The PDK used here is IHP SG13G2 with a modified .lib file: the timing, capacitance and power values were changed, while the .lef, .gds and wire RC files are unchanged. All results below are for the modified .lib, and differ from what the original PDK gives.

File: config.mk
export PLATFORM = ihp-sg13g2
export DESIGN_NAME = mu_step_fetch
export DESIGN_NICKNAME = d
export VERILOG_FILES = /design/src/rtl/mu_pkg.sv /design/src/rtl/mu_word_table.sv /design/src/rtl/mu_step_fetch.sv
export SDC_FILE = /design/constraint.sdc
export NUM_CORES = 1
export LEC_CHECK = 0
export BUFFER_PORTS_ARGS = -buffer_cell sg13g2_buf_2
export CAP_MARGIN = 10
export CELL_PAD_IN_SITES_DETAIL_PLACEMENT = 0
export CELL_PAD_IN_SITES_GLOBAL_PLACEMENT = 2
export CORE_AREA = 18 18 81 84
export CTS_CLUSTER_SIZE = 4
export DETAILED_ROUTE_END_ITERATION = 10
export DIE_AREA = 0 0 99 102
export GPL_ROUTABILITY_DRIVEN = 1
export LIB_FILES = /design/modified/sg13g2_stdcell_typ_1p20V_25C.lib
export MAX_ROUTING_LAYER = Metal4
export PLACE_DENSITY = 0.57
export SYNTH_ARGS = -nofsm -noshare
export SYNTH_HDL_FRONTEND = slang
export SYNTH_SLANG_ARGS = --single-unit
File: constraint.sdc
create_clock -name clk_i -period 1 [get_ports clk_i]
set_clock_uncertainty 0.15 [all_clocks]
set_input_delay 0.2 -clock clk_i [delete_from_list [all_inputs] [get_ports clk_i]]
set_output_delay 0.2 -clock clk_i [all_outputs]
set_load 0.01 [all_outputs]
File: src/rtl/mu_pkg.sv
// mu_pkg: shared FSM state type, step sizing and microword init image for mu_step_fetch.
package mu_pkg;

    typedef enum logic [1:0] {IDLE, READ, PRESENT, DONE} mu_fetch_state_t;

    localparam int MU_STEP_W = 2;
    localparam int MU_STEPS  = 4;

    localparam logic [7:0] MU_ROM_INIT0 = 8'h11;
    localparam logic [7:0] MU_ROM_INIT1 = 8'h22;
    localparam logic [7:0] MU_ROM_INIT2 = 8'hA3;
    localparam logic [7:0] MU_ROM_INIT3 = 8'h44;

endpackage

File: src/rtl/mu_word_table.sv
// mu_word_table: 4-entry microword store with reset init and registered read.
// The write port exists only when MU_FETCH_LOAD_EN is defined; otherwise the table is constant.
module mu_word_table
    import mu_pkg::*;
#(
    parameter int WORD_W = 8
) (
    input  logic                 clk_i,
    input  logic                 rst_i,
    input  logic                 rd_en_i,
    input  logic [MU_STEP_W-1:0] rd_addr_i,
`ifdef MU_FETCH_LOAD_EN
    input  logic                 we_i,
    input  logic [MU_STEP_W-1:0] wr_addr_i,
    input  logic [WORD_W-1:0]    wr_data_i,
`endif
    output logic [WORD_W-1:0]    rd_data_o
);

    localparam int LOW_W = WORD_W - 1;

    // The MSB (last flag) always comes from bit 7; the remaining bits are resized to fit.
    function automatic logic [WORD_W-1:0] adapt(input logic [7:0] c);
        logic [LOW_W-1:0] low;
        low = LOW_W'(c[6:0]);
        return {c[7], low};
    endfunction

    localparam logic [WORD_W-1:0] INIT [MU_STEPS] = '{
        adapt(MU_ROM_INIT0), adapt(MU_ROM_INIT1), adapt(MU_ROM_INIT2), adapt(MU_ROM_INIT3)
    };

    logic [WORD_W-1:0] rd_word;
    logic [WORD_W-1:0] rd_data_q;

`ifdef MU_FETCH_LOAD_EN
    logic [WORD_W-1:0] mem_q [MU_STEPS];

    // Reset restores the init image and wins over a coincident load; loads land in any state
    always_ff @(posedge clk_i) begin
        if (rst_i) mem_q <= INIT;
        else if (we_i) mem_q[wr_addr_i] <= wr_data_i;
    end

    assign rd_word = mem_q[rd_addr_i];
`else
    assign rd_word = INIT[rd_addr_i];
`endif

    // Registered read; the output only moves on a read, so later loads never disturb a held word
    always_ff @(posedge clk_i) begin
        if (rst_i) rd_data_q <= '0;
        else if (rd_en_i) rd_data_q <= rd_word;
    end

    assign rd_data_o = rd_data_q;

endmodule

File: src/rtl/mu_step_fetch.sv
// mu_step_fetch: accepts a step index, fetches its microword, hands it downstream, then pulses end/last.
// Optional table load port enabled by defining MU_FETCH_LOAD_EN.
module mu_step_fetch
    import mu_pkg::*;
#(
    parameter int WORD_W = 8
) (
    input  logic                 clk_i,
    input  logic                 rst_i,
    input  logic [MU_STEP_W-1:0] step_i,
    input  logic                 step_valid_i,
    output logic                 step_ready_o,
    output logic [WORD_W-1:0]    word_o,
    output logic                 word_valid_o,
    input  logic                 word_ready_i,
`ifdef MU_FETCH_LOAD_EN
    input  logic                 load_en_i,
    input  logic [MU_STEP_W-1:0] load_addr_i,
    input  logic [WORD_W-1:0]    load_data_i,
`endif
    output logic                 end_o,
    output logic                 last_o
);

    mu_fetch_state_t      state_q, state_d;
    logic [MU_STEP_W-1:0] step_q, step_d;

    mu_word_table #(.WORD_W(WORD_W)) u_table (
        .clk_i     (clk_i),
        .rst_i     (rst_i),
        .rd_en_i   (state_q == READ),
        .rd_addr_i (step_q),
`ifdef MU_FETCH_LOAD_EN
        .we_i      (load_en_i),
        .wr_addr_i (load_addr_i),
        .wr_data_i (load_data_i),
`endif
        .rd_data_o (word_o)
    );

    // State register and latched step index; reset aborts any in-flight step
    always_ff @(posedge clk_i) begin
        if (rst_i) begin
            state_q <= IDLE;
            step_q  <= '0;
        end else begin
            state_q <= state_d;
            step_q  <= step_d;
        end
    end

    // Next state: a step is only taken in IDLE, the word waits in PRESENT for downstream
    always_comb begin
        state_d = state_q;
        step_d  = step_q;
        case (state_q)
            IDLE: if (step_valid_i) begin
                state_d = READ;
                step_d  = step_i;
            end
            READ:    state_d = PRESENT;
            PRESENT: if (word_ready_i) state_d = DONE;
            default: state_d = IDLE;
        endcase
    end

    // Outputs decode the registered state only, so end/last are glitch-free single-cycle pulses
    always_comb begin
        step_ready_o = state_q == IDLE;
        word_valid_o = state_q == PRESENT;
        end_o        = state_q == DONE;
        last_o       = (state_q == DONE) && (word_o[WORD_W-1] || step_q == '1);
    end

endmodule

File: ihp-sg13g2_excerpts/config.mk
# Excerpt of ihp-sg13g2/config.mk
# A value set with ?= is a default, which the design's own settings replace.
export DONT_USE_CELLS += \
sg13g2_lgcp_1 \
sg13g2_sighold \
sg13g2_slgcp_1 \
sg13g2_dfrbp_2
export MIN_ROUTING_LAYER    ?= Metal2
export MAX_ROUTING_LAYER    ?= Metal5
File: ihp-sg13g2_excerpts/tech.lef
# Excerpt of ihp-sg13g2/lef/sg13g2_tech.lef
LAYER Metal2
  TYPE ROUTING ;
  DIRECTION VERTICAL ;
  PITCH 0.48 ;
  WIDTH 0.20 ;
END Metal2
LAYER Metal3
  TYPE ROUTING ;
  DIRECTION HORIZONTAL ;
  PITCH 0.42 ;
  WIDTH 0.20 ;
END Metal3
LAYER Metal4
  TYPE ROUTING ;
  DIRECTION VERTICAL ;
  PITCH 0.48 ;
  WIDTH 0.20 ;
END Metal4
LAYER Metal5
  TYPE ROUTING ;
  DIRECTION HORIZONTAL ;
  PITCH 0.42 ;
  WIDTH 0.20 ;
END Metal5
# Excerpt of ihp-sg13g2/lef/sg13g2_stdcell.lef
SITE CoreSite
  CLASS CORE ;
  SIZE 0.48 BY 3.78 ;
END CoreSite
File: ihp-sg13g2_excerpts/setRC.tcl
# Excerpt of ihp-sg13g2/setRC.tcl
# kohm/um and pF/um, for estimates until the routed wires are extracted.
set_layer_rc -layer Metal2 -resistance 2.53519E-03 -capacitance 1.69121E-04
set_layer_rc -layer Metal3 -resistance 1.54329E-03 -capacitance 1.82832E-04
set_layer_rc -layer Metal4 -resistance 6.31424E-04 -capacitance 1.66454E-04
set_layer_rc -layer Metal5 -resistance 6.84051E-04 -capacitance 8.57431E-05
set_wire_rc -signal -resistance 2.07259E-03 -capacitance 1.73072E-04
set_wire_rc -clock -resistance 2.48603E-03 -capacitance 1.44812E-04
File: ihp-sg13g2_excerpts/modified/cells.lib
/* Modified .lib (not the original IHP SG13G2 values) */
/* Excerpt of the modified library that the flow read. Cells: for some kinds of gate, the type with
   the most instances after synthesis of run 1. Some cells of the worst setup path after layout of
   run 1 are included. Delay tables are given for some arcs of that path, cut to the rows and
   columns near its slews and loads. Further tables are examples, with their first few index points
   only. Other cells, attributes and tables are omitted. */
/* /design/modified/sg13g2_stdcell_typ_1p20V_25C.lib (modified) */
library (sg13g2_stdcell_typ_1p20V_25C) {
  delay_model : table_lookup;
  capacitive_load_unit (1,pf);
  leakage_power_unit : "1pW";
  time_unit : "1ns";
  voltage_unit : "1V";
  input_threshold_pct_fall : 50;
  input_threshold_pct_rise : 50;
  nom_voltage : 1.2;
  output_threshold_pct_fall : 50;
  output_threshold_pct_rise : 50;
  slew_lower_threshold_pct_fall : 20;
  slew_lower_threshold_pct_rise : 20;
  slew_upper_threshold_pct_fall : 80;
  slew_upper_threshold_pct_rise : 80;
  power_lut_template (POWER_7x7ds1) {
    variable_1 : input_transition_time;
    variable_2 : total_output_net_capacitance;
  }
  lu_table_template (TIMING_DELAY_7x7ds1) {
    variable_1 : input_net_transition;
    variable_2 : total_output_net_capacitance;
  }
  power_lut_template (passive_POWER_7x1ds1) {
    variable_1 : input_transition_time;
  }
  cell (sg13g2_a21oi_1) {
    area : 9.072;
    cell_leakage_power : 211.782;
    pin (Y) {
      direction : "output";
      function : "!((A1*A2)+B1)";
      timing () {
        related_pin : "A1";
        timing_sense : negative_unate;
        timing_type : combinational;
        cell_rise (TIMING_DELAY_7x7ds1) {
          index_1 ("0.0186, 0.0966");
          index_2 ("0.001, 0.0234, 0.039");
          values ( \
            "0.0609833, 0.232314, 0.349357", \
            "0.0944421, 0.274511, 0.392105" \
          );
        }
      }
      internal_power () {
        related_pin : "B1";
        rise_power (POWER_7x7ds1) {
          index_1 ("0.0186, 0.0966, 0.174");
          index_2 ("0.001, 0.0234");
          values ( \
            "0.00324103, 0.00388768", \
            "0.00315512, 0.00352801", \
            "0.00337768, 0.00341738" \
          );
        }
      }
    }
    pin (A1) {
      direction : "input";
      capacitance : 0.00310434;
      rise_capacitance : 0.0030755;
      fall_capacitance : 0.00313318;
    }
    pin (A2) {
      direction : "input";
      capacitance : 0.00314097;
      rise_capacitance : 0.00318869;
      fall_capacitance : 0.00309325;
    }
    pin (B1) {
      direction : "input";
      capacitance : 0.00296464;
      rise_capacitance : 0.00303726;
      fall_capacitance : 0.00289202;
    }
  }
  cell (sg13g2_and2_1) {
    area : 9.072;
    cell_leakage_power : 297.238;
    pin (X) {
      direction : "output";
      function : "(A*B)";
      timing () {
        related_pin : "B";
        timing_sense : positive_unate;
        timing_type : combinational;
        cell_rise (TIMING_DELAY_7x7ds1) {
          index_1 ("0.0186, 0.0966");
          index_2 ("0.001, 0.0234");
          values ( \
            "0.0524397, 0.103383", \
            "0.0753187, 0.126846" \
          );
        }
      }
    }
    pin (A) {
      direction : "input";
      capacitance : 0.00277139;
      rise_capacitance : 0.00277336;
      fall_capacitance : 0.00276941;
    }
    pin (B) {
      direction : "input";
      capacitance : 0.00276437;
      rise_capacitance : 0.00282256;
      fall_capacitance : 0.00270619;
    }
  }
  cell (sg13g2_buf_1) {
    area : 7.2576;
    cell_leakage_power : 225.047;
    pin (X) {
      direction : "output";
      function : "A";
    }
    pin (A) {
      direction : "input";
      capacitance : 0.00239919;
      rise_capacitance : 0.00243029;
      fall_capacitance : 0.00236809;
    }
  }
  cell (sg13g2_buf_2) {
    area : 9.072;
    pin (X) {
      direction : "output";
      function : "A";
      timing () {
        related_pin : "A";
        timing_sense : positive_unate;
        timing_type : combinational;
        cell_rise (TIMING_DELAY_7x7ds1) {
          index_1 ("0.0186, 0.0966");
          index_2 ("0.001, 0.0468, 0.078");
          values ( \
            "0.058311, 0.13125, 0.176766", \
            "0.0972487, 0.171312, 0.216778" \
          );
        }
      }
    }
    pin (A) {
      direction : "input";
      capacitance : 0.00277642;
      rise_capacitance : 0.00282278;
      fall_capacitance : 0.00273005;
    }
  }
  cell (sg13g2_dfrbpq_1) {
    area : 48.9888;
    cell_leakage_power : 944.455;
    pin (Q) {
      direction : "output";
      function : "IQ";
    }
    pin (CLK) {
      direction : "input";
      capacitance : 0.00310204;
      rise_capacitance : 0.00332567;
      fall_capacitance : 0.00284114;
      internal_power () {
        rise_power (passive_POWER_7x1ds1) {
          index_1 ("0.0186, 0.0966, 0.174");
          values ( \
            "0.0112677, 0.0108737, 0.0109006" \
          );
        }
      }
    }
    pin (D) {
      direction : "input";
      capacitance : 0.00158997;
      rise_capacitance : 0.00157867;
      fall_capacitance : 0.00160129;
    }
    pin (RESET_B) {
      direction : "input";
      capacitance : 0.00569706;
      rise_capacitance : 0.00570818;
      fall_capacitance : 0.00568779;
    }
    ff (IQ,IQN) {
      clear : "RESET_B'";
      clocked_on : "CLK";
      next_state : "D";
    }
  }
  cell (sg13g2_dfrbpq_2) {
    area : 50.8032;
    pin (Q) {
      direction : "output";
      function : "IQ";
      timing () {
        related_pin : "CLK";
        timing_sense : non_unate;
        timing_type : rising_edge;
        cell_rise (TIMING_DELAY_7x7ds1) {
          index_1 ("0.0186, 0.0966");
          index_2 ("0.001, 0.0468, 0.078");
          values ( \
            "0.197625, 0.282309, 0.333709", \
            "0.241933, 0.326606, 0.377967" \
          );
        }
      }
    }
    pin (CLK) {
      direction : "input";
      capacitance : 0.00311255;
      rise_capacitance : 0.00333656;
      fall_capacitance : 0.0028512;
    }
    pin (D) {
      direction : "input";
      capacitance : 0.00159407;
      rise_capacitance : 0.00158293;
      fall_capacitance : 0.00160523;
    }
    pin (RESET_B) {
      direction : "input";
      capacitance : 0.00574641;
      rise_capacitance : 0.00575801;
      fall_capacitance : 0.00573674;
    }
    ff (IQ,IQN) {
      clear : "RESET_B'";
      clocked_on : "CLK";
      next_state : "D";
    }
  }
  cell (sg13g2_inv_1) {
    area : 5.4432;
    cell_leakage_power : 109.626;
    pin (Y) {
      direction : "output";
      function : "!(A)";
      timing () {
        related_pin : "A";
        timing_sense : negative_unate;
        timing_type : combinational;
        cell_rise (TIMING_DELAY_7x7ds1) {
          index_1 ("0.0186, 0.0966");
          index_2 ("0.001, 0.0234, 0.039");
          values ( \
            "0.0154235, 0.0636727, 0.0961028", \
            "0.0298751, 0.0955342, 0.129256" \
          );
        }
      }
    }
    pin (A) {
      direction : "input";
      capacitance : 0.0029248;
      rise_capacitance : 0.00297758;
      fall_capacitance : 0.00287202;
    }
  }
  cell (sg13g2_mux2_1) {
    area : 18.144;
    cell_leakage_power : 524.702;
    pin (X) {
      direction : "output";
      function : "(!S*A0)+(S*A1)";
      timing () {
        related_pin : "A0";
        timing_sense : positive_unate;
        timing_type : combinational;
        cell_rise (TIMING_DELAY_7x7ds1) {
          index_1 ("0.0186, 0.0966");
          index_2 ("0.001, 0.0234, 0.039");
          values ( \
            "0.0738744, 0.139909, 0.181417", \
            "0.107082, 0.173428, 0.215026" \
          );
        }
      }
    }
    pin (A0) {
      direction : "input";
      capacitance : 0.0025303;
      rise_capacitance : 0.00256894;
      fall_capacitance : 0.00249165;
    }
    pin (A1) {
      direction : "input";
      capacitance : 0.002625;
      rise_capacitance : 0.00266348;
      fall_capacitance : 0.00258651;
    }
    pin (S) {
      direction : "input";
      capacitance : 0.00459578;
      rise_capacitance : 0.0046379;
      fall_capacitance : 0.00455367;
    }
  }
  cell (sg13g2_nand2_1) {
    area : 7.2576;
    cell_leakage_power : 96.6823;
    pin (Y) {
      direction : "output";
      function : "!(A*B)";
      timing () {
        related_pin : "A";
        timing_sense : negative_unate;
        timing_type : combinational;
        cell_rise (TIMING_DELAY_7x7ds1) {
          index_1 ("0.0186, 0.0966");
          index_2 ("0.001, 0.0234");
          values ( \
            "0.0193103, 0.0738313", \
            "0.0371498, 0.110086" \
          );
        }
      }
    }
    pin (A) {
      direction : "input";
      capacitance : 0.00253962;
      rise_capacitance : 0.00257632;
      fall_capacitance : 0.00250291;
    }
    pin (B) {
      direction : "input";
      capacitance : 0.00262075;
      rise_capacitance : 0.00272451;
      fall_capacitance : 0.00251698;
    }
  }
  cell (sg13g2_nor2b_1) {
    area : 9.072;
    cell_leakage_power : 267.029;
    pin (Y) {
      direction : "output";
      function : "!(A+!B_N)";
      internal_power () {
        related_pin : "B_N";
        rise_power (POWER_7x7ds1) {
          index_1 ("0.0186, 0.0966, 0.174");
          index_2 ("0.001, 0.0234");
          values ( \
            "0.00410389, 0.00426121", \
            "0.00401018, 0.00421155", \
            "0.00397881, 0.00416377" \
          );
        }
      }
    }
    pin (A) {
      direction : "input";
      capacitance : 0.00292348;
      rise_capacitance : 0.00299738;
      fall_capacitance : 0.00284958;
    }
    pin (B_N) {
      direction : "input";
      capacitance : 0.00226593;
      rise_capacitance : 0.00229613;
      fall_capacitance : 0.00223574;
    }
  }
  cell (sg13g2_nor2b_2) {
    area : 12.7008;
    pin (Y) {
      direction : "output";
      function : "!(A+!B_N)";
      timing () {
        related_pin : "B_N";
        timing_sense : positive_unate;
        timing_type : combinational;
        cell_rise (TIMING_DELAY_7x7ds1) {
          index_1 ("0.0186, 0.0966, 0.174");
          index_2 ("0.001, 0.0468");
          values ( \
            "0.0989822, 0.269617", \
            "0.146896, 0.31768", \
            "0.178706, 0.350489" \
          );
        }
      }
    }
    pin (A) {
      direction : "input";
      capacitance : 0.00567165;
      rise_capacitance : 0.00582798;
      fall_capacitance : 0.00551533;
    }
    pin (B_N) {
      direction : "input";
      capacitance : 0.00268047;
      rise_capacitance : 0.00272502;
      fall_capacitance : 0.00263592;
    }
  }
  cell (sg13g2_o21ai_1) {
    area : 9.072;
    cell_leakage_power : 162.099;
    pin (Y) {
      direction : "output";
      function : "!((A1+A2)*B1)";
      timing () {
        related_pin : "A1";
        timing_sense : negative_unate;
        timing_type : combinational;
        cell_rise (TIMING_DELAY_7x7ds1) {
          index_1 ("0.0186, 0.0966, 0.174");
          index_2 ("0.001, 0.0234, 0.039");
          values ( \
            "0.0701836, 0.234808, 0.347533", \
            "0.100116, 0.268834, 0.381856", \
            "0.119578, 0.297953, 0.411389" \
          );
        }
      }
    }
    pin (A1) {
      direction : "input";
      capacitance : 0.00377614;
      rise_capacitance : 0.00387988;
      fall_capacitance : 0.00367239;
    }
    pin (A2) {
      direction : "input";
      capacitance : 0.00374147;
      rise_capacitance : 0.00395084;
      fall_capacitance : 0.0035321;
    }
    pin (B1) {
      direction : "input";
      capacitance : 0.00359479;
      rise_capacitance : 0.00369557;
      fall_capacitance : 0.003494;
    }
  }
  cell (sg13g2_or3_1) {
    area : 12.7008;
    cell_leakage_power : 295.054;
    pin (X) {
      direction : "output";
      function : "(A+B+C)";
      timing () {
        related_pin : "A";
        timing_sense : positive_unate;
        timing_type : combinational;
        cell_rise (TIMING_DELAY_7x7ds1) {
          index_1 ("0.0186, 0.0966, 0.174");
          index_2 ("0.001, 0.0234, 0.039");
          values ( \
            "0.0735943, 0.150705, 0.200534", \
            "0.120204, 0.197764, 0.247548", \
            "0.151892, 0.230697, 0.280438" \
          );
        }
      }
    }
    pin (A) {
      direction : "input";
      capacitance : 0.00298336;
      rise_capacitance : 0.00299553;
      fall_capacitance : 0.00297121;
    }
    pin (B) {
      direction : "input";
      capacitance : 0.00290677;
      rise_capacitance : 0.00294904;
      fall_capacitance : 0.00286451;
    }
    pin (C) {
      direction : "input";
      capacitance : 0.00276354;
      rise_capacitance : 0.0028743;
      fall_capacitance : 0.0026528;
    }
  }
  cell (sg13g2_tiehi) {
    area : 7.2576;
    cell_leakage_power : 113.81;
    pin (L_HI) {
      direction : "output";
      function : "1";
    }
  }
  cell (sg13g2_xnor2_1) {
    area : 14.5152;
    cell_leakage_power : 342.79;
    pin (Y) {
      direction : "output";
      function : "!(A^B)";
      timing () {
        related_pin : "A";
        timing_sense : non_unate;
        timing_type : combinational;
        cell_rise (TIMING_DELAY_7x7ds1) {
          index_1 ("0.0186, 0.0966");
          index_2 ("0.001, 0.0234");
          values ( \
            "0.0505884, 0.173366", \
            "0.0762022, 0.203282" \
          );
        }
      }
    }
    pin (A) {
      direction : "input";
      capacitance : 0.00500339;
      rise_capacitance : 0.00503293;
      fall_capacitance : 0.00497385;
    }
    pin (B) {
      direction : "input";
      capacitance : 0.0045286;
      rise_capacitance : 0.00454755;
      fall_capacitance : 0.00450964;
    }
  }
}
(results with the modified .lib)
Cells and area after synthesis of run 1, for the excerpt's cell types

Cells by type:

| cell type       | number | area (um2) |
|---|---|---|
| dfrbpq_1        | 9      | 440.9 |
| a21oi_1         | 7      | 63.5 |
| nor2b_1         | 6      | 54.4 |
| nand2_1         | 4      | 29.0 |
| buf_1           | 3      | 21.8 |
| mux2_1          | 2      | 36.3 |
| and2_1          | 2      | 18.1 |
| inv_1           | 2      | 10.9 |
| xnor2_1         | 1      | 14.5 |
| nor2b_2         | 1      | 12.7 |
| or3_1           | 1      | 12.7 |
| buf_2           | 1      | 9.1 |
| o21ai_1         | 1      | 9.1 |
| tiehi           | 1      | 7.3 |
| other types (8) | 9      | 92.5 |
| all cells       | 50     | 832.8 |

Worst setup path after layout of run 1, arc by arc

Extracted parasitics: loads include the wires, and delays are computed at the effective capacitance, not at the whole load.

Path kind: flip-flop to output port
Launch clock arrival: 0.1691 ns

Arc by arc:

| cell type | timing arc | edge in and out | wire delay to the input (ns) | slew at the input (ns) | load (pF) | cell delay (ns) | arrival at the output (ns) |
|---|---|---|---|---|---|---|---|
| dfrbpq_2  | CLK to Q   | rise to rise    | 0.0000                       | 0.0634                 | 0.0174    | 0.2534          | 0.4225 |
| and2_1    | B to X     | rise to rise    | 0.0000                       | 0.0566                 | 0.0062    | 0.0755          | 0.4981 |
| nor2b_2   | B_N to Y   | rise to rise    | 0.0000                       | 0.0284                 | 0.0036    | 0.1146          | 0.6127 |
| buf_2     | A to X     | rise to rise    | 0.0000                       | 0.0531                 | 0.0121    | 0.0933          | 0.7060 |

Data arrival time: 0.7061 ns
Data required time: 0.6500 ns
Path slack: -0.0561 ns

(results with the modified .lib)
==> qor.csv, run 1 <==
stage,metric,value,unit
power_and_ir_drop,Gate power share,17.2,%
grt,GRT overflow,0,
grt,GR Util All Layers,3.44,%
cts,Hold Buf Count CTS,0,
die,Die Span Y,102,µm
timing,endpoints failing setup,4,
layout,Finished Cell Area,0.00120,mm²
timing,final hold violations,0,
setup_path,CP Data Required Time,0.65,ns
die,Ports,18,
timing,max-fanout violation count,0,
cts,H-tree depth,1,
logic_synthesis,Synth Flop Type,dfrbpq_1,
timing,"Slew Viols, Final",0,
cts,Root Driver,buf_2,
grt,largest net degree at the start of global routing,9,
die,Starting Density,20.8,%
route,Metal4 WL post-DR,5,µm
die,Well Taps,0,
route,Residual DRC,0,
cts,clock-pin slew on the worst setup and hold paths,0.06,ns
die,# rows,17,
flow_run,Max-Cap Viols,0,
layout,nets,97,
power_and_ir_drop,sequential share of power,63.0,%
cts,Clock Tree Buf Depth,2,
placement,Placer Congestion,0.605,
setup_path,Worst Setup Start Kind,flip-flop,
route,Final ANT Viol Nets,0,
power_and_ir_drop,power density over cell area,708,mW/mm²
logic_synthesis,dominant cell type by area after synthesis,dfrbpq_1,
logic_synthesis,yosys warns,1,
cts,CTS buffer count,3,
cts,TritonCTS sink count,9,
die,Die W,99,µm
placement,cell area after placement,0.00105,mm²
timing,Achievable Freq,947,MHz
timing,Final Cycle Share,106,%
logic_synthesis,Seq cells post-synth,9,
outcome,status,"finished, violations left",
logic_synthesis,share of the synthesized area in the top cell type,52.9,%
placement,PortBufs,16,
route,top layer in use,Metal4,
timing,RSZ-0062 raised after global routing,yes,
timing,relative slew slack,95.1,%
worst_hold_path,worst hold path class,primary input to flip-flop,
power_and_ir_drop,Peak VDD IR,2.74,mV
route,Initial DRC Count,23,
power_and_ir_drop,Leak,0.350,µW
layout,fraction of layout cells with a size suffix above 1,37.8,%
power_and_ir_drop,Clk pwr share,19.8,%
logic_synthesis,Mapped Area,833,µm²
placement,hpwl dp,1.24,mm
setup_path,CP endpoint kind,output port,
setup_path,CP Class,flip-flop to output port,
layout,Diodes inserted,0,
placement,# placed instances,76,
route,wl on Metal2,871,µm
outcome,failing checks,negative setup slack,
logic_synthesis,Cell variety after synth,22,
die,die area,0.0101,mm²
logic_synthesis,Synth top cells by count,"9 x dfrbpq_1, 7 x a21oi_1, 6 x nor2b_1",
timing,Setup WS post-layout,-0.0561,ns
logic_synthesis,post-synthesis sequential area ratio,52.9,%
grt,antenna violations before repair,0,
route,DR pass1 iterations,4,
timing,Fin Hold WS,0.0928,ns
cts,clock latency on the worst-skew pair,0.17,ns
cts,CTS tree,done,
logic_synthesis,top-count cell post-synth,dfrbpq_1,
grt,vias in the first global route,434,
power_and_ir_drop,Sw Pwr,153,µW
power_and_ir_drop,Pint,699,µW
setup_path,CP Max Fanout,3,
route,vias per inst,4.30,
route,WL final,1.63,mm
route,Metal3 routed WL,754,µm
power_and_ir_drop,switching share of power,17.9,%
setup_path,Critical Path AT,0.71,ns
timing,post-layout min period,1.06,ns
timing,Worst Tran Pin Value,0.123,ns
route,via count,387,
route,wire length per cell,18.1,µm
die,core area,0.00401,mm²
logic_synthesis,Mean Syn Cell Area,16.7,µm²
logic_synthesis,Mapped Cells,50,
grt,first-pass GRT wire length,2.58,mm
logic_synthesis,"top cells by area, synth","dfrbpq_1 53%, a21oi_1 7.6%, nor2b_1 6.5%",
layout,Area Overhead vs Synth,44.7,%
layout,"non-filler cells, final",90,
[per-stage QoR]
stage	setup WS, ns	util (%)	TNS (ns)	total power, µW
after floorplan	0.0610	-	0	612
after global placement	0.0258	26.2	0	660
after detailed placement	-0.00148	26.2	-0.00148	659
after CTS	-0.0780	28.6	-0.230	841
after global routing	-0.117	30.0	-0.682	887
final	-0.0561	30.0	-0.144	853
[layout make-up]
class | instances | area (µm²)
Inverter | 2 | 10.9
Multi-Input combinational cell | 33 | 359
Tie cell | 10 | 72.6
Clock inverter | 1 | 5.44
Sequential cell | 9 | 446
Clock buffer | 3 | 27.2
Fill cell | 281 | 2810
Timing Repair Buffer | 32 | 283
[power by group through the flow]
stage | Clock [µW] | Combinational, µW | Sequential, µW
final | 169 | 146 | 538
after detailed placement | 0 | 112 | 547
after global routing | 187 | 162 | 539
after global placement | 0 | 114 | 547
after floorplan | 0 | 63.9 | 548
after CTS | 176 | 129 | 535
[cell usage in the layout, fill, tap and decap left out, drive strengths merged]
cell type,count
and2,2
nand2b,3
nor3,1
buf,35
nor2b,7
nand3,1
nand3b,1
tiehi,9
a21oi,8
dfrbpq,9
o21ai,1
nand2,4
or3,1
xnor2,1
tielo,1
nor2,1
mux2,2
inv,3
[path summary, 6_finish.rpt]
| kind | to | cells after the start | startpoint | slack [ns] |
|---|---|---|---|---|
| max | last_o | 3 | state_q[1] | -0.06 |
| min | state_q[1] | 2 | rst_i | 0.09 |
| max reg2reg | u_table.rd_data_o[7] | 4 | state_q[0] | -0.02 |
| min reg2reg | u_table.rd_data_o[0] | 2 | u_table.rd_data_o[0] | 0.21 |
[worst max-delay path: stages, from the launching register on]
cell and delay, ns:
dfrbpq_2 0.25, and2_1 0.08, nor2b_2 0.11, buf_2 0.09
[routing by layer]
layer   GRT usage, %  vias to the layer above
Metal1             -                      235
Metal2          6.16                      148
Metal3          4.01                        4
Metal4             0                        0
Metal5             -                        -
[registers in the layout, indices dropped and copies added (netlist names)]
register	count
step_q	2
state_q	2
u_table.rd_data_o	5
[repair_timing]
item | CTS | global route
endpoints found under the setup margin | 7 | 12
pin swaps | 3 | 2
resized for setup | 3 | 10
setup buffers | 8 | 2
[cell families after synthesis]
family | Yosys count | synth area share (%)
XOR/XNOR | 1 | 1.74
AND/OR/NAND/NOR | 21 | 23.7
buffers and inverters | 6 | 5.01
other | 2 | 1.74
AO/OA/AOI/OAI | 9 | 10.5
flip-flops | 9 | 52.9
multiplexers | 2 | 4.36
No activity file was read; power rests on OpenSTA's default activity.
==> run 2, diff against run 1 <==
--- a/config.mk
+++ b/config.mk
@@ -16,7 +16,7 @@
 export GPL_ROUTABILITY_DRIVEN = 1
 export LIB_FILES = /design/modified/sg13g2_stdcell_typ_1p20V_25C.lib
 export MAX_ROUTING_LAYER = Metal4
-export PLACE_DENSITY = 0.57
+export PLACE_DENSITY_LB_ADDON = 0.1
 export SYNTH_ARGS = -nofsm -noshare
 export SYNTH_HDL_FRONTEND = slang
 export SYNTH_SLANG_ARGS = --single-unit
==> constraint.sdc (replaced) <==
create_clock -name clk_i -period 1.35 [get_ports clk_i]
set_clock_uncertainty 0.15 [all_clocks]
set_input_delay 0.27 -clock clk_i [delete_from_list [all_inputs] [get_ports clk_i]]
set_output_delay 0.27 -clock clk_i [all_outputs]
set_load 0.01 [all_outputs]
(results with the modified .lib)
==> run 2 against run 1 <==
Net effect: the run now ends clean; first-iteration DRC count shrank 4.3%; sequential share of layout area is 4.6 points higher; worst setup slack improved by 0.18 ns; sequential cell count is the same; register-to-register slack improved by 0.35 ns; power down 29%; critical endpoint unchanged.
==> qor.csv, run 2 (same netlist as run 1, synthesis figures left out) <==
stage,metric,value,unit
placement,hpwl dp,1.28,mm
cts,Root Driver,buf_2,
grt,GR Util All Layers,3.67,%
grt,largest net degree at the start of global routing,9,
route,Initial DRC Count,22,
layout,Filler Cells Inserted,295,
setup_path,Critical Path AT,0.80,ns
cts,TritonCTS sink count,9,
setup_path,CP Class,flip-flop to output port,
timing,relative slew slack,94.4,%
power_and_ir_drop,power density over cell area,570,mW/mm²
route,via count,361,
route,vias per inst,4.69,
setup_path,CP Max Fanout,7,
cts,clock latency on the worst-skew pair,0.17,ns
timing,"Slew Viols, Final",0,
timing,post-layout min period,1.22,ns
layout,max reg flops,5,
flow_run,Max-Cap Viols,0,
timing,final hold violations,0,
cts,CTS buffer count,3,
die,Well Taps,0,
timing,Final Cycle Share,90.7,%
timing,Achievable Freq,816,MHz
grt,antenna violations before repair,0,
die,Starting Density,20.8,%
worst_hold_path,worst hold path class,primary input to flip-flop,
die,Die W,99,µm
placement,cell area after placement,0.00103,mm²
die,core area,0.00401,mm²
layout,"commonest non-fill, non-tap cell in the layout",buf_2,
route,Residual DRC,0,
route,DR pass1 iterations,2,
placement,PortBufs,16,
timing,max-fanout violation count,0,
power_and_ir_drop,Leak,0.362,µW
placement,Placer Congestion,0.580,
grt,vias in the first global route,420,
layout,Diodes inserted,0,
die,# rows,17,
cts,Post-CTS Setup Inserts,0,
outcome,status,finished clean,
route,Final ANT Viol Nets,0,
layout,fraction of layout cells with a size suffix above 1,28.6,%
grt,first-pass GRT wire length,2.76,mm
setup_path,CP endpoint kind,output port,
cts,cts repair resizes,0,
die,Ports,18,
cts,Hold Buf Count CTS,0,
route,WL final,1.58,mm
layout,most frequent cells in the layout,"19 x buf_2, 9 x dfrbpq_1, 9 x tiehi, 7 x a21oi_1, 6 x nor2b_1",
die,Die Span Y,102,µm
setup_path,CP Data Required Time,0.93,ns
cts,clock-pin slew on the worst setup and hold paths,0.07,ns
layout,Area Overhead vs Synth,27.2,%
timing,Worst Tran Pin Value,0.140,ns
die,die area,0.0101,mm²
cts,CTS tree,done,
cts,Clock Tree Buf Depth,2,
timing,TNS Setup,0,ns
power_and_ir_drop,Peak VDD IR,1.38,mV
cts,H-tree depth,1,
timing,endpoints failing setup,0,
layout,Finished Cell Area,0.00106,mm²
route,wire length per cell,20.6,µm
grt,GRT overflow,0,
layout,nets,84,
timing,RSZ-0062 raised after global routing,no,
setup_path,Worst Setup Start Kind,flip-flop,
[run 2: cell types whose count changed in the layout (fill, tap and decap cells not counted), sizes merged]
cell  change
buf      -13
[run 2: per-stage QoR]
stage / cells / total power (µW) / setup slack (ns) / util, % / hold WS, ns
2_1_floorplan: 58 / 453 / 0.404 / - / 0.197
5_1_grt: 77 / 635 / 0.0154 / 26.4 / 0.172
4_1_cts: 77 / 612 / 0.0924 / 26.4 / 0.170
6_report: 77 / 604 / 0.125 / 26.4 / 0.171
3_5_place_dp: 73 / 485 / 0.313 / 25.6 / 0.187
3_3_place_gp: 73 / 487 / 0.320 / 25.6 / 0.190
[run 2: final cells by class]
class                           count  area, µm²  share of cell area, %
Multi-Input combinational cell     33        336                   31.7
Clock buffer                        3       27.2                   2.57
Inverter                            2       10.9                   1.03
Clock inverter                      1       5.44                  0.514
Timing Repair Buffer               19        167                   15.8
Tie cell                           10       72.6                   6.85
Sequential cell                     9        441                   41.6
[run 2: critical path: stages (launching register included)]
cell      delay [ns]
dfrbpq_1        0.30
and2_1          0.10
nor2b_1         0.12
buf_2           0.11
[run 2: path summary, 6_finish.rpt]
check	start	end	slack, ns	cells past startpoint
hold / removal	rst_i	state_q[1]	0.17	2
hold reg to reg	u_table.rd_data_o[4]	u_table.rd_data_o[4]	0.20	2
setup / recovery	state_q[1]	last_o	0.13	3
setup reg to reg	state_q[0]	u_table.rd_data_o[7]	0.33	3
[run 2: per-layer routing]
layer,global-route usage (%),routed length (µm),vias up
Metal5,-,0,-
Metal4,0,7,0
Metal3,4.50,759,4
Metal2,6.30,817,147
Metal1,-,-,210
[run 2: where the power goes]
| part | switching (µW) | internal [µW] | total [µW] |
|---|---|---|---|
| sequential | 8.50 | 388 | 397 |
| combinational | 33.9 | 45.4 | 79.3 |
| clock | 66.2 | 61.7 | 128 |
| total | 109 | 495 | 604 |
==> run 3, diff against run 2 <==
--- a/config.mk
+++ b/config.mk
@@ -16,7 +16,8 @@
 export GPL_ROUTABILITY_DRIVEN = 1
 export LIB_FILES = /design/modified/sg13g2_stdcell_typ_1p20V_25C.lib
 export MAX_ROUTING_LAYER = Metal4
-export PLACE_DENSITY_LB_ADDON = 0.1
+export PLACE_DENSITY_LB_ADDON = 0.08
 export SYNTH_ARGS = -nofsm -noshare
 export SYNTH_HDL_FRONTEND = slang
+export SYNTH_HIERARCHICAL = 1
 export SYNTH_SLANG_ARGS = --single-unit
(results with the modified .lib)
==> run 3 against run 2 <==
Net effect: sequential cell count is the same; cell area grew 3.6%; die area is the same; core utilization grew 0.95 points; non-clock buffer count is the same.
==> qor.csv, run 3 <==
stage,metric,value,unit
setup_path,Critical Path AT,0.82,ns
power_and_ir_drop,Power Total,621,µW
grt,GRT Metal2 Usage,5.97,%
setup_path,CP Data Required Time,0.93,ns
route,via count,359,
die,Die Span Y,102,µm
layout,Finished Cell Area,0.00110,mm²
logic_synthesis,Mapped Cells,51,
die,Die W,99,µm
layout,Area Overhead vs Synth,25.5,%
logic_synthesis,xor/xnor cell area share of the yosys netlist,1.66,%
route,Initial DRC Count,8,
logic_synthesis,Simple-Gate Fraction of Synth Area,25.9,%
setup_path,CP Class,flip-flop to output port,
logic_synthesis,yosys warns,4,
logic_synthesis,top-count cell post-synth,dfrbpq_1,
layout,Diodes inserted,0,
timing,relative slew slack,93.0,%
power_and_ir_drop,Leak,0.360,µW
grt,GRT overflow,0,
route,Final ANT Viol Nets,0,
route,Metal3 routed WL,744,µm
logic_synthesis,post-synthesis sequential area ratio,50.4,%
route,Metal4 WL post-DR,0,µm
route,Residual DRC,0,
placement,PortBufs,16,
cts,clock latency on the worst-skew pair,0.18,ns
layout,nets,84,
timing,RSZ-0062 raised after global routing,no,
die,Ports,18,
grt,largest net degree at the start of global routing,9,
logic_synthesis,"top cells by area, synth","dfrbpq_1 50%, nor2b_1 6.2%, nor2_2 5.0%",
power_and_ir_drop,Gate power share,14.7,%
grt,busiest grt layer,Metal2,
placement,cell area after placement,0.00106,mm²
die,core area,0.00401,mm²
power_and_ir_drop,Pint,505,µW
setup_path,Worst Setup Start Kind,flip-flop,
power_and_ir_drop,Clk pwr share,20.9,%
timing,max-fanout violation count,0,
setup_path,CP Max Fanout,6,
timing,post-layout min period,1.24,ns
grt,first-pass GRT wire length,2.56,mm
logic_synthesis,largest family of logic cells by synthesized area,simple AND/OR/NAND/NOR gates,
power_and_ir_drop,Peak VDD IR,2.25,mV
route,wl on Metal2,867,µm
outcome,status,finished clean,
timing,"Slew Viols, Final",0,
cts,clock-pin slew on the worst setup and hold paths,0.07,ns
timing,Worst Tran Pin Value,0.174,ns
worst_hold_path,worst hold path class,primary input to flip-flop,
grt,vias in the first global route,434,
cts,Hold Buf Count CTS,0,
logic_synthesis,Cell variety after synth,22,
layout,"commonest non-fill, non-tap cell in the layout",buf_2,
cts,H-tree depth,1,
power_and_ir_drop,power density over cell area,566,mW/mm²
logic_synthesis,mux cell area share after synthesis,4.15,%
timing,endpoints failing setup,0,
cts,Clock Tree Buf Depth,2,
route,vias per inst,4.66,
logic_synthesis,dominant cell type by area after synthesis,dfrbpq_1,
flow_run,Max-Cap Viols,0,
cts,Root Driver,buf_2,
grt,Metal4 GRT Util,0,%
logic_synthesis,post-synthesis compound-gate area fraction,9.54,%
power_and_ir_drop,sequential share of power,64.3,%
setup_path,CP endpoint kind,output port,
layout,fraction of layout cells with a size suffix above 1,40.3,%
layout,most frequent cells in the layout,"19 x buf_2, 9 x tiehi, 8 x dfrbpq_1, 6 x nor2b_1",
timing,final hold violations,0,
grt,antenna violations before repair,0,
timing,Final Cycle Share,91.6,%
die,# rows,17,
route,WL final,1.61,mm
layout,max reg flops,5,
logic_synthesis,share of the synthesized area in the top cell type,50.4,%
die,Starting Density,21.8,%
route,wire length per cell,20.9,µm
cts,TritonCTS sink count,9,
timing,TNS Setup,0,ns
logic_synthesis,Mean Syn Cell Area,17.1,µm²
power_and_ir_drop,Sw Pwr,116,µW
logic_synthesis,Synth Flop Type,dfrbpq_1,
logic_synthesis,Synth top cells by count,"9 x dfrbpq_1, 6 x nor2b_1, 4 x a21oi_1, 4 x nor2_2",
die,Well Taps,0,
grt,GR Util All Layers,3.50,%
grt,Metal3 usage,4.31,%
placement,Placer Congestion,0.584,
power_and_ir_drop,switching share of power,18.7,%
cts,CTS tree,done,
logic_synthesis,Mapped Area,875,µm²
timing,Achievable Freq,809,MHz
cts,CTS buffer count,3,
logic_synthesis,Seq cells post-synth,9,
route,DR pass1 iterations,4,
die,die area,0.0101,mm²
[run 3: changes by cell type after synthesis, moves of 2 or more]
cell | previous run | this run
nand2_1 | 4 | 1
nor2b_2 | 1 | 3
a21oi_1 | 7 | 4
nor2_2 | 0 | 4
[run 3: worst paths after layout]
path / from / endpoint / slack [ns] / cells past startpoint
max: state_q[1] / last_o / 0.11 / 3
min: rst_i / state_q[1] / 0.16 / 2
max reg2reg: state_q[0] / u_table/rd_data_o[6] / 0.19 / 4
min reg2reg: u_table/rd_data_o[6] / u_table/rd_data_o[6] / 0.22 / 2
[run 3: cell families after synthesis]
kind of cell    Yosys count
xor+xnor                  1
other cells               3
flops                     9
simple gates             23
mux                       2
buf+inv                   5
compound gates            8
[run 3: metal layers]
layer,share of wire [%],vias up
Metal5,0,-
Metal4,0,0
Metal3,46,0
Metal2,54,151
Metal1,-,208
[run 3: timing repair]
action / CTS / global route
setup endpoints to repair: 0 / 1
gates resized for setup: 0 / 1
setup buffers: 0 / 0
[run 3: final cells by class]
| class | instances | area, µm² |
|---|---|---|
| Multi-Input combinational cell | 34 | 361 |
| Timing Repair Buffer | 19 | 183 |
| Tie cell | 10 | 72.6 |
| Fill cell | 286 | 2910 |
| Inverter | 1 | 5.44 |
| Clock inverter | 1 | 5.44 |
| Sequential cell | 9 | 443 |
| Clock buffer | 3 | 27.2 |
[run 3: power groups by stage]
stage / clock network (µW) / registers, µW / logic, µW
global route: 149 / 400 / 101
CTS: 137 / 399 / 92.6
global placement: 0 / 407 / 93.6
finish: 130 / 400 / 91.5
floorplan: 0 / 407 / 57.9
detailed placement: 0 / 407 / 92.3
[run 3: critical path: stages (launching register included)]
cell      delay, ns
dfrbpq_1       0.32
and2_1         0.10
nor2b_1        0.11
buf_2          0.10
[run 3: stage by stage]
stage / hold WS [ns] / std cells / util (%) / worst slack, ns
2_1_floorplan: 0.182 / 58 / - / 0.332
3_3_place_gp: 0.202 / 73 / 26.5 / 0.227
3_5_place_dp: 0.207 / 73 / 26.5 / 0.225
4_1_cts: 0.164 / 77 / 27.3 / 0.0447
5_1_grt: 0.162 / 77 / 27.4 / 0.0167
6_report: 0.161 / 77 / 27.4 / 0.114
